### src/rtl/lcd_ctrl.sv
// HD44780 character-LCD write controller with power-on init sequence.
// One down-counter times every bus phase and execution wait.
module lcd_ctrl #(
    parameter bit INIT_EN     = 1'b1,
    parameter int INIT_CYC    = 750000,
    parameter int SETUP_CYC   = 2,
    parameter int EN_HIGH_CYC = 12,
    parameter int HOLD_CYC    = 1,
    parameter int EXEC_CYC    = 2000,
    parameter int CLEAR_CYC   = 82000
) (
    input  logic        i_clk,
    input  logic        i_reset,
    input  logic        i_wr_valid,
    input  logic [31:0] i_wr_data,
    output logic        o_wr_ready,
    output logic [31:0] o_status,
    output logic        o_lcd_on,
    output logic        o_lcd_en,
    output logic        o_lcd_rs,
    output logic        o_lcd_rw,
    output logic [7:0]  o_lcd_data
);

    localparam int M1 = (INIT_CYC > CLEAR_CYC) ? INIT_CYC : CLEAR_CYC;
    localparam int M2 = (EXEC_CYC > EN_HIGH_CYC) ? EXEC_CYC : EN_HIGH_CYC;
    localparam int M3 = (SETUP_CYC > HOLD_CYC) ? SETUP_CYC : HOLD_CYC;
    localparam int M4 = (M1 > M2) ? M1 : M2;
    localparam int MAXC = (M4 > M3) ? M4 : M3;
    localparam int CW = (MAXC > 1) ? $clog2(MAXC) : 1;

    localparam logic [CW-1:0] L_INIT  = CW'(INIT_CYC - 1);
    localparam logic [CW-1:0] L_SETUP = CW'(SETUP_CYC - 1);
    localparam logic [CW-1:0] L_EN    = CW'(EN_HIGH_CYC - 1);
    localparam logic [CW-1:0] L_HOLD  = CW'(HOLD_CYC - 1);
    localparam logic [CW-1:0] L_EXEC  = CW'(EXEC_CYC - 1);
    localparam logic [CW-1:0] L_CLEAR = CW'(CLEAR_CYC - 1);

    typedef enum logic [2:0] {
        INIT_WAIT, SETUP, PULSE, HOLD, EXEC, IDLE
    } state_t;

    state_t        state;
    logic [CW-1:0] cnt;
    logic [1:0]    idx;
    logic          initing;
    logic          done;
    logic          run;
    logic          rs;
    logic [7:0]    db;
    logic          is_clear;
    logic          unused_bits;

    function automatic logic [7:0] init_byte(input logic [1:0] i);
        case (i)
            2'd0:    init_byte = 8'h38;
            2'd1:    init_byte = 8'h0C;
            2'd2:    init_byte = 8'h01;
            default: init_byte = 8'h06;
        endcase
    endfunction

    // Clear/home commands need the long execution wait
    assign is_clear = !rs && (db[7:2] == 6'd0) && (db[1:0] != 2'd0);

    always_ff @(posedge i_clk) begin
        if (i_reset) begin
            state   <= INIT_EN ? INIT_WAIT : IDLE;
            cnt     <= L_INIT;
            idx     <= 2'd0;
            initing <= INIT_EN;
            done    <= 1'b0;
            run     <= 1'b0;
            rs      <= 1'b0;
            db      <= 8'h00;
        end else begin
            run <= 1'b1;
            case (state)
                INIT_WAIT: begin
                    if (cnt == '0) begin
                        rs    <= 1'b0;
                        db    <= init_byte(2'd0);
                        idx   <= 2'd0;
                        cnt   <= L_SETUP;
                        state <= SETUP;
                    end else begin
                        cnt <= cnt - 1'b1;
                    end
                end
                IDLE: begin
                    if (i_wr_valid) begin
                        rs    <= i_wr_data[9];
                        db    <= i_wr_data[7:0];
                        cnt   <= L_SETUP;
                        state <= SETUP;
                    end
                end
                SETUP: begin
                    if (cnt == '0) begin
                        cnt   <= L_EN;
                        state <= PULSE;
                    end else begin
                        cnt <= cnt - 1'b1;
                    end
                end
                PULSE: begin
                    if (cnt == '0) begin
                        cnt   <= L_HOLD;
                        state <= HOLD;
                    end else begin
                        cnt <= cnt - 1'b1;
                    end
                end
                HOLD: begin
                    if (cnt == '0) begin
                        cnt   <= is_clear ? L_CLEAR : L_EXEC;
                        state <= EXEC;
                    end else begin
                        cnt <= cnt - 1'b1;
                    end
                end
                EXEC: begin
                    if (cnt != '0) begin
                        cnt <= cnt - 1'b1;
                    end else if (initing && idx != 2'd3) begin
                        idx   <= idx + 2'd1;
                        rs    <= 1'b0;
                        db    <= init_byte(idx + 2'd1);
                        cnt   <= L_SETUP;
                        state <= SETUP;
                    end else begin
                        initing <= 1'b0;
                        done    <= 1'b1;
                        state   <= IDLE;
                    end
                end
                default: state <= IDLE;
            endcase
        end
    end

    assign o_wr_ready = (state == IDLE);
    assign o_status   = {30'b0, INIT_EN ? done : 1'b1,
                         run && (state != IDLE)};
    assign o_lcd_on   = run;
    assign o_lcd_en   = (state == PULSE);
    assign o_lcd_rs   = rs;
    assign o_lcd_rw   = 1'b0;
    assign o_lcd_data = db;

    assign unused_bits = ^{i_wr_data[31:10], i_wr_data[8]};

endmodule

### config.mk
export PLATFORM = asap7
export DESIGN_NAME = lcd_ctrl
export DESIGN_NICKNAME = d
export VERILOG_FILES = /design/src/rtl/lcd_ctrl.sv
export SDC_FILE = /design/constraint.sdc
export NUM_CORES = 1
export LEC_CHECK = 0
export BUFFER_PORTS_ARGS = -buffer_cell BUFx2_ASAP7_75t_R
export CAP_MARGIN = 0
export CORE_MARGIN = 1
export CORE_UTILIZATION = 40
export CORNER = TC
export DETAILED_ROUTE_END_ITERATION = 7
export SYNTH_ARGS = -nofsm -noshare
export SYNTH_HDL_FRONTEND = slang
export SYNTH_SLANG_ARGS = --single-unit
### constraint.sdc
# times in ps, capacitances in fF
create_clock -name i_clk -period 540 [get_ports i_clk]
set_input_delay 27 -clock i_clk [delete_from_list [all_inputs] [get_ports i_clk]]
set_output_delay 27 -clock i_clk [all_outputs]
set_load 1 [all_outputs]
==> results.txt, run 1 <==
outcome - finished, final reports clean
nets - 362
Area Overhead vs Synth - 5.70%
vias in the first global route - 2619
FF+latch area - 10.8 um^2
Remaining DRCs - 0
Pleak - 34.9 nW
clock buffer depth - 2
CP startpoint kind - flip-flop
I/O pin total - 80
die area - 136 um^2
filler cell count in the final layout - 504
hpwl dp - 519 um
largest net degree at the start of global routing - 29
Hold Path Class - input port to flip-flop
Routed WL per cell - 1.87 um
final WL - 743 um
Mapped Cells - 313
clock-pin slew on the worst setup and hold paths - 40 ps
router iterations before antenna repair - 3
Initial Util - 0.411
first-pass GRT wire length - 1200 um
routability cong. - 0.528
TritonCTS clock tree - built
Synthesis Warnings - 1
area of the multi-input gates - 20.9 um^2
fin crit share - 0.725
net switching power - 0.0353 mW
Core Region - 90.8 um^2
Hold WS - 4.71 ps
part of the power in registers - 0.591
placed cell area - 38.5 um^2
f_max - 2.55 GHz
clock group share of total power - 0.351
1st-iter DRT viols - 73
Final setup viols - 0
PwrDens - 3490 mW/mm^2
Final ANT Viol Nets - 0
CTS Sinks - 37
clk root buf - BUFx2
Worst Path Max Fanout - 14
Required @ worst endpoint - 513 ps
cell area after layout - 39.5 um^2
row cnt - 35
ANT cells - 0
placed insts - 387
Max VDD drop - 871 uV
Fin. Hold Viols - 0
Sw Share - 0.257
commonest cells after routing, fill and taps aside - INVx1 (37), DFFHQNx1 (37), BUFx2 (33)
fraction of layout cells with a size suffix above 1 - 0.247
Layout Cells excl Fill - 398
Worst Path Arrival - 365 ps
Final TNS setup - 0 ps
Clock Latency Late Sink - 56 ps
vias post-DR - 2739
post-CTS resize count - 0
Mean Syn Cell Area - 0.119 um^2
Gate power share - 0.058
port bufs - 25
internal power - 0.102 mW
worst-margin pin slew - 167 ps
Via density - 6.88
Max-Slew Margin vs Limit - 0.477
crit path capture type - output pin
Netlist cell types - 37
flip-flop and latch count after synthesis - 37
Mapped Area - 37.4 um^2
GRT overflow - 0
total CTS buffers - 5
final worst path period need - 392 ps
die width - 11.7 um
total power draw - 0.138 mW
Pins Over Slew Limit - 0
H-tree Lvls - 2
die height - 11.7 um
max cap viols - 0
critical path type - flip-flop to output pin
Tot GR Track Use - 0.0676
RSZ-0062 raised after global routing - false
Worst Clk Skew - 6.34 ps
Seq/Total Area, Yosys - 0.289
==> flip-flops by register name, indices dropped and copies added (netlist names) <==
| register | cells |
|---|---|
| initing | 1 |
| o_lcd_data | 8 |
| cnt | 20 |
| o_lcd_on | 1 |
| o_lcd_rs | 1 |
| state | 3 |
| done | 1 |
| idx | 2 |
==> stage by stage <==
step	worst slack [ps]	utilization
after floorplan	240	-
after global placement	158	0.424
after detailed placement	156	0.424
after CTS	147	0.435
after global routing	130	0.435
final	148	0.435
==> worst paths after layout <==
kind	startpoint	to	slack (ps)	cells after the start
hold / removal	i_wr_data[9]	o_lcd_rs	5	3
setup / recovery	state[1]	o_wr_ready	148	4
setup reg to reg	state[1]	cnt[10]	151	6
hold reg to reg	cnt[19]	cnt[19]	53	1
==> cell type report <==
class	instances	area share
Sequential cell	37	0.273
Tie cell	31	0.0343
Clock inverter	2	0.00369
Multi-Input combinational cell	187	0.530
Tap cell	70	0.0517
Inverter	37	0.0410
Clock buffer	6	0.0144
Timing Repair Buffer	28	0.0517
==> cells by family after synthesis <==
logic type | share of synthesized area
AND/OR/NAND/NOR | 0.259
flip-flops | 0.289
buffers and inverters | 0.150
XOR/XNOR | 0.0172
AO/OA/AOI/OAI | 0.284
other | 0.00117
==> cells in the mapped netlist <==
cell type	count	area (um^2)
AOI211x1	9	1.57
AND2x2	12	1.05
AOI21x1	7	0.816
INVx1	37	1.62
BUFx3	2	0.175
AND5x2	3	0.875
OAI21x1	3	0.350
AO31x2	1	0.233
NOR2x1	17	1.49
BUFx4f	2	0.233
AO211x2	1	0.233
BUFx6f	2	0.292
OA31x2	1	0.219
OR5x1	1	0.117
OA22x2	1	0.146
XNOR2x2	4	0.642
OAI22x1	2	0.292
AO21x2	1	0.102
AND4x1	13	1.33
AOI221x1	1	0.204
BUFx2	45	3.28
AO21x1	22	1.92
AOI22x1	1	0.146
OR2x2	2	0.175
OA211x2	10	1.17
TIELOx1	1	0.0437
NAND3x1	3	0.481
AND5x1	2	0.233
AO32x1	7	0.816
AO221x1	10	1.46
NOR3x1	1	0.160
NAND2x1	16	1.40
OR3x1	8	0.700
AND3x1	18	1.57
OA21x2	9	0.919
OR4x1	1	0.102
DFFHQNx1	37	10.8
==> worst max-delay path: stages, from the launching register on <==
cell and delay (ps):
DFFHQNx1 88, INVx1 26, OR3x1 75, INVx1 78, BUFx2 38
==> what timing repair did <==
action,in CTS,in global routing
hold endpoints to repair,3,0
hold buffers,3,0
setup endpoints to repair,0,0
setup buffers,0,0
==> power by group through the flow <==
stage | Sequential [mW] | Clock, mW | Combinational (mW)
floorplan | 0.0849 | 0 | 0.00915
global placement | 0.0850 | 0 | 0.00739
detailed placement | 0.0850 | 0 | 0.00744
CTS | 0.0813 | 0.0486 | 0.00779
global route | 0.0814 | 0.0515 | 0.00857
finish | 0.0813 | 0.0483 | 0.00794
==> metal layers <==
metal	wire length (um)	vias up	global-route usage
M7	0	-	0
M6	0	0	0
M5	35	0	0.0217
M4	55	44	0.0228
M3	359	138	0.133
M2	292	1487	0.152
M1	-	1070	-
No activity file was read; power rests on OpenSTA's default activity.
==> inputs of run 2 (changes only) <==
PLACE_DENSITY = 0.67   (was unset)
clock period = 345 ps   (was 540 ps; I/O delays follow)
==> run 2 against run 1 <==
Effect of this change:
- first-iteration DRC count rose by 16%
- via count grew 0.66%
- clock skew decreased by 1.3 ps
- sequential share of layout area fell by 0.80 points
- total power grew 51%
- global-route usage shrank 0.17 points
- clock power is 41% higher
- cell area increased by 3.0%
- final cell count is 3.3% higher
- non-clock buffer count is 15 higher
- setup slack worse by 120 ps
- die area is the same
- critical endpoint is now o_status[0]
- largest power group unchanged
- highest routed layer unchanged
==> results.txt, run 2 (same netlist as run 1, synthesis figures left out) <==
clock-pin slew on the worst setup and hold paths - 34 ps
fraction of layout cells with a size suffix above 1 - 0.279
CTS Sinks - 37
part of the power in registers - 0.612
Gate power share - 0.063
TritonCTS clock tree - built
Core Region - 90.8 um^2
Hold Path Class - input port to flip-flop
ANT cells - 0
Tot GR Track Use - 0.0659
Clock Latency Late Sink - 53 ps
routability cong. - 0.539
1st-iter DRT viols - 85
Worst Path Arrival - 304 ps
port bufs - 25
Via density - 6.71
fin util - 0.448
FF-to-FF Start - cnt[2]
GRT overflow - 0
Max VDD drop - 1540 uV
final WL - 733 um
critical path type - flip-flop to output pin
router iterations before antenna repair - 3
Hold WS - 8.07 ps
CP cell instances - INVx1, OR3x1, BUFx3, AND2x2, BUFx2
Sw Share - 0.239
Largest register FFs - 20
worst-margin pin slew - 150 ps
Top reg by flops - cnt
crit path capture type - output pin
f_max - 3.12 GHz
clock group share of total power - 0.326
PwrDens - 5120 mW/mm^2
Worst Path Max Fanout - 10
Worst Clk Skew - 5.08 ps
final worst path period need - 321 ps
Routed WL per cell - 1.78 um
internal power - 0.159 mW
vias in the first global route - 2561
Final TNS setup - 0 ps
fin crit share - 0.930
outcome - finished, final reports clean
Area Overhead vs Synth - 8.90%
die height - 11.7 um
Pins Over Slew Limit - 0
total CTS buffers - 5
die area - 136 um^2
Critical Path Slowest Stage Cell - DFFHQNx1
Final setup viols - 0
nets - 377
hold_sp - i_wr_data[4]
vias post-DR - 2757
total power draw - 0.208 mW
max cap viols - 0
largest net degree at the start of global routing - 28
reg2reg path depth - 5
worst hold stages - 4
hpwl dp - 534 um
RSZ-0062 raised after global routing - false
clock buffer depth - 2
net switching power - 0.0498 mW
most common cell after layout, fill and taps aside - DFFHQNx1
Pleak - 37.5 nW
Max-Slew Margin vs Limit - 0.530
Required @ worst endpoint - 328 ps
CP startpoint kind - flip-flop
clk root buf - BUFx2
Fin. Hold Viols - 0
post-CTS setup buffers - 0
I/O pin total - 80
die width - 11.7 um
commonest cells after routing, fill and taps aside - DFFHQNx1 (37), INVx1 (36), BUFx2 (36)
Remaining DRCs - 0
first-pass GRT wire length - 1170 um
Final ANT Viol Nets - 0
crit path from - state[1]
row cnt - 35
H-tree Lvls - 2
Initial Util - 0.411
CP max stage delay - 87 ps
-- run 2: cell count changes in the layout (fill, tap and decap cells not counted) --
cell / change
BUFx2: +3
INVx3: -2
INVx2: +1
BUFx6f: +1
INVx1: -1
BUFx3: +11
-- run 2: path summary, 6_finish.rpt --
kind | slack, ps | endpoint
worst max-delay path | 24 | o_status[0]
worst min-delay path | 8 | o_lcd_data[4]
worst max register to register | 26 | o_lcd_rs
worst min register to register | 53 | cnt[19]
-- run 2: power by group through the flow --
stage / Clock (mW) / Sequential [mW] / Combinational (mW)
6_report: 0.0679 / 0.127 / 0.0131
5_1_grt: 0.0731 / 0.127 / 0.0141
4_1_cts: 0.0692 / 0.127 / 0.0129
3_5_place_dp: 0 / 0.133 / 0.0117
3_3_place_gp: 0 / 0.133 / 0.0117
2_1_floorplan: 0 / 0.133 / 0.0143
-- run 2: routing by layer --
layer | vias to the layer above | global-route usage | routed length [um]
M2 | 1467 | 0.150 | 285
M3 | 156 | 0.129 | 349
M1 | 1098 | - | -
M6 | 0 | 0 | 0
M4 | 36 | 0.0239 | 65
M7 | - | 0 | 0
M5 | 0 | 0.0184 | 32
-- run 2: final cells by class --
| cell class | count | area, um^2 |
|---|---|---|
| Multi-Input combinational cell | 187 | 20.9 |
| Tap cell | 70 | 2.04 |
| Tie cell | 31 | 1.36 |
| Sequential cell | 37 | 10.8 |
| Clock buffer | 6 | 0.569 |
| Timing Repair Buffer | 43 | 3.37 |
| Fill cell | 489 | 50.2 |
| Inverter | 37 | 1.63 |
-- run 2: stage by stage --
step	area (um^2)	std cells	setup WS, ps
5_1_grt	40.7	411	10.2
6_report	40.7	411	24.1
3_3_place_gp	39.7	399	9.73
2_1_floorplan	38.7	343	44.7
3_5_place_dp	39.7	399	8.14
4_1_cts	40.7	411	4.38
-- run 2: worst max-delay path, delay by kind of cell (launching register included) --
family | cells | cell delay [ps]
simple gates | 2 | 80
buf+inv | 3 | 83
flops | 1 | 87
-- run 2: what timing repair did --
action,4_1_cts,5_1_grt
hold buffers,6,0
hold endpoints to repair,3,0
setup endpoints to repair,0,9
gates resized for setup,0,1
==> inputs of run 3 (changes only) <==
CORE_UTILIZATION = 30   (was 40)
PLACE_DENSITY = unset   (was 0.67)
==> run 3 against run 2 <==
Effect of this change:
- final cell count increased by 3.9%
- register-to-register slack got worse by 4 ps
- wire length increased by 4.2%
- first-iteration DRC count decreased by 7.1%
- non-clock buffer count increased by 2
- die area increased by 27%
- sequential share of layout area decreased by 0.47 points
- clock-buffer cell count increased by 2
- flip-flop and latch count unchanged
- via count decreased by 0.22%
- critical path type unchanged
==> results.txt, run 3 (same netlist as run 1, synthesis figures left out) <==
largest net degree at the start of global routing - 28
area of the multi-input gates - 20.9 um^2
nets - 379
crit path from - state[1]
Pleak - 38.1 nW
Worst Clk Skew - 3.77 ps
commonest cells after routing, fill and taps aside - INVx1 (37), DFFHQNx1 (37), BUFx2 (34)
Core Region - 123 um^2
internal power - 0.167 mW
part of the power in registers - 0.586
Final TNS setup - 0 ps
clock buffer depth - 2
Clock Latency Late Sink - 56 ps
max cap viols - 0
outcome - finished, final reports clean
ANT cells - 0
crit path capture type - output pin
H-tree Lvls - 2
GRT overflow - 0
reg2reg path depth - 6
Worst Path Max Fanout - 13
Largest register FFs - 20
die height - 13.2 um
first-pass GRT wire length - 1230 um
CTS Hold Bufs - 3
fraction of layout cells with a size suffix above 1 - 0.284
post-CTS setup buffers - 0
clk root buf - BUFx4
CP most frequent cell - INVx1
total CTS buffers - 5
Routed WL per cell - 1.79 um
Worst Path Arrival - 306 ps
routability cong. - 0.541
Via density - 6.44
Critical Path Slowest Stage Cell - DFFHQNx1
Max VDD drop - 1590 uV
Final setup viols - 0
fin crit share - 0.938
final WL - 764 um
Remaining DRCs - 0
Final ANT Viol Nets - 0
1st-iter DRT viols - 79
pre-CTS setup slack - 23.0 ps
fin util - 0.336
Max-Slew Margin vs Limit - 0.670
vias in the first global route - 2561
router iterations before antenna repair - 3
port bufs - 25
Top reg by flops - cnt
worst setup margin - 21.4 ps
die width - 13.2 um
clock group share of total power - 0.352
net switching power - 0.0510 mW
f_max - 3.09 GHz
CP max stage delay - 70 ps
Required @ worst endpoint - 328 ps
Bufs and invs on worst path - 3
hold endpoint - cnt[4]
Hold Path Class - input port to flip-flop
row cnt - 41
critical path type - flip-flop to output pin
Area Overhead vs Synth - 10.9%
FF-to-FF Start - state[1]
clock-pin slew on the worst setup and hold paths - 23 ps
vias post-DR - 2751
Gate power share - 0.062
CP startpoint kind - flip-flop
Pins Over Slew Limit - 0
hpwl dp - 563 um
die area - 173 um^2
Initial Util - 0.303
reg2reg end - cnt[10]
RSZ-0062 raised after global routing - false
CP cell instances - INVx1, OR3x1, INVx1, BUFx2
Fin. Hold Viols - 0
post-CTS resize count - 0
worst hold stages - 3
TritonCTS clock tree - built
worst-margin pin slew - 106 ps
PwrDens - 5260 mW/mm^2
filler cell count in the final layout - 643
hold_sp - i_reset
FF-to-FF setup slack - 22 ps
CTS Sinks - 37
I/O pin total - 80
Sw Share - 0.234
Tot GR Track Use - 0.0534
final worst path period need - 324 ps
family with the most delay on the worst path - buffers and inverters
FF+latch area - 10.8 um^2
run 3: cell types whose count changed in the layout (fill, tap and decap cells not counted), sizes merged:
cell and change:
BUF +4
run 3: metal layers:
| metal | wire [um] | up-vias | GRT usage | part of all wire |
|---|---|---|---|---|
| M7 | 0 | - | 0 | 0 |
| M2 | 307 | 1471 | 0.121 | 0.40 |
| M3 | 375 | 137 | 0.107 | 0.49 |
| M4 | 58 | 37 | 0.0193 | 0.076 |
| M5 | 21 | 2 | 0.0127 | 0.027 |
| M6 | 0 | 0 | 0 | 0 |
| M1 | - | 1104 | - | - |
run 3: how the worst max path moves through the flow:
stage,slack (ps),depth (start not counted),end
finish,21,4,o_wr_ready
global route,6,4,o_wr_ready
CTS,22,4,o_wr_ready
detailed placement,23,6,cnt[10]
global placement,25,6,cnt[10]
floorplan,45,6,idx[0]
run 3: power by group through the flow:
stage          sequential (mW)  clock [mW]  combinational [mW]
5_1_grt                  0.128      0.0825              0.0146
6_report                 0.128      0.0767              0.0135
4_1_cts                  0.128      0.0779              0.0127
2_1_floorplan            0.133           0              0.0143
3_5_place_dp             0.133           0              0.0122
3_3_place_gp             0.133           0              0.0120
run 3: cell type report:
type | count | share of cell area
tie cells | 31 | 0.0327
well taps | 82 | 0.0577
repair buffers | 45 | 0.0870
clock buffers | 8 | 0.0176
multi-input cells | 187 | 0.505
inverters | 37 | 0.0391
flip-flops and latches | 37 | 0.261
run 3: stage by stage:
| step | instances | hold slack [ps] | total power, mW | cell area [um^2] |
|---|---|---|---|---|
| global placement | 413 | 45.5 | 0.145 | 40.2 |
| detailed placement | 413 | 45.8 | 0.145 | 40.2 |
| finish | 427 | 0.651 | 0.218 | 41.4 |
| global route | 427 | 1.28 | 0.225 | 41.4 |
| floorplan | 343 | 28.5 | 0.147 | 38.7 |
| CTS | 424 | 1.07 | 0.218 | 41.2 |
run 3: tightest hold or removal path, cell delays in order:
cell and delay (ps):
BUFx2 15, INVx1 17, OA21x2 22
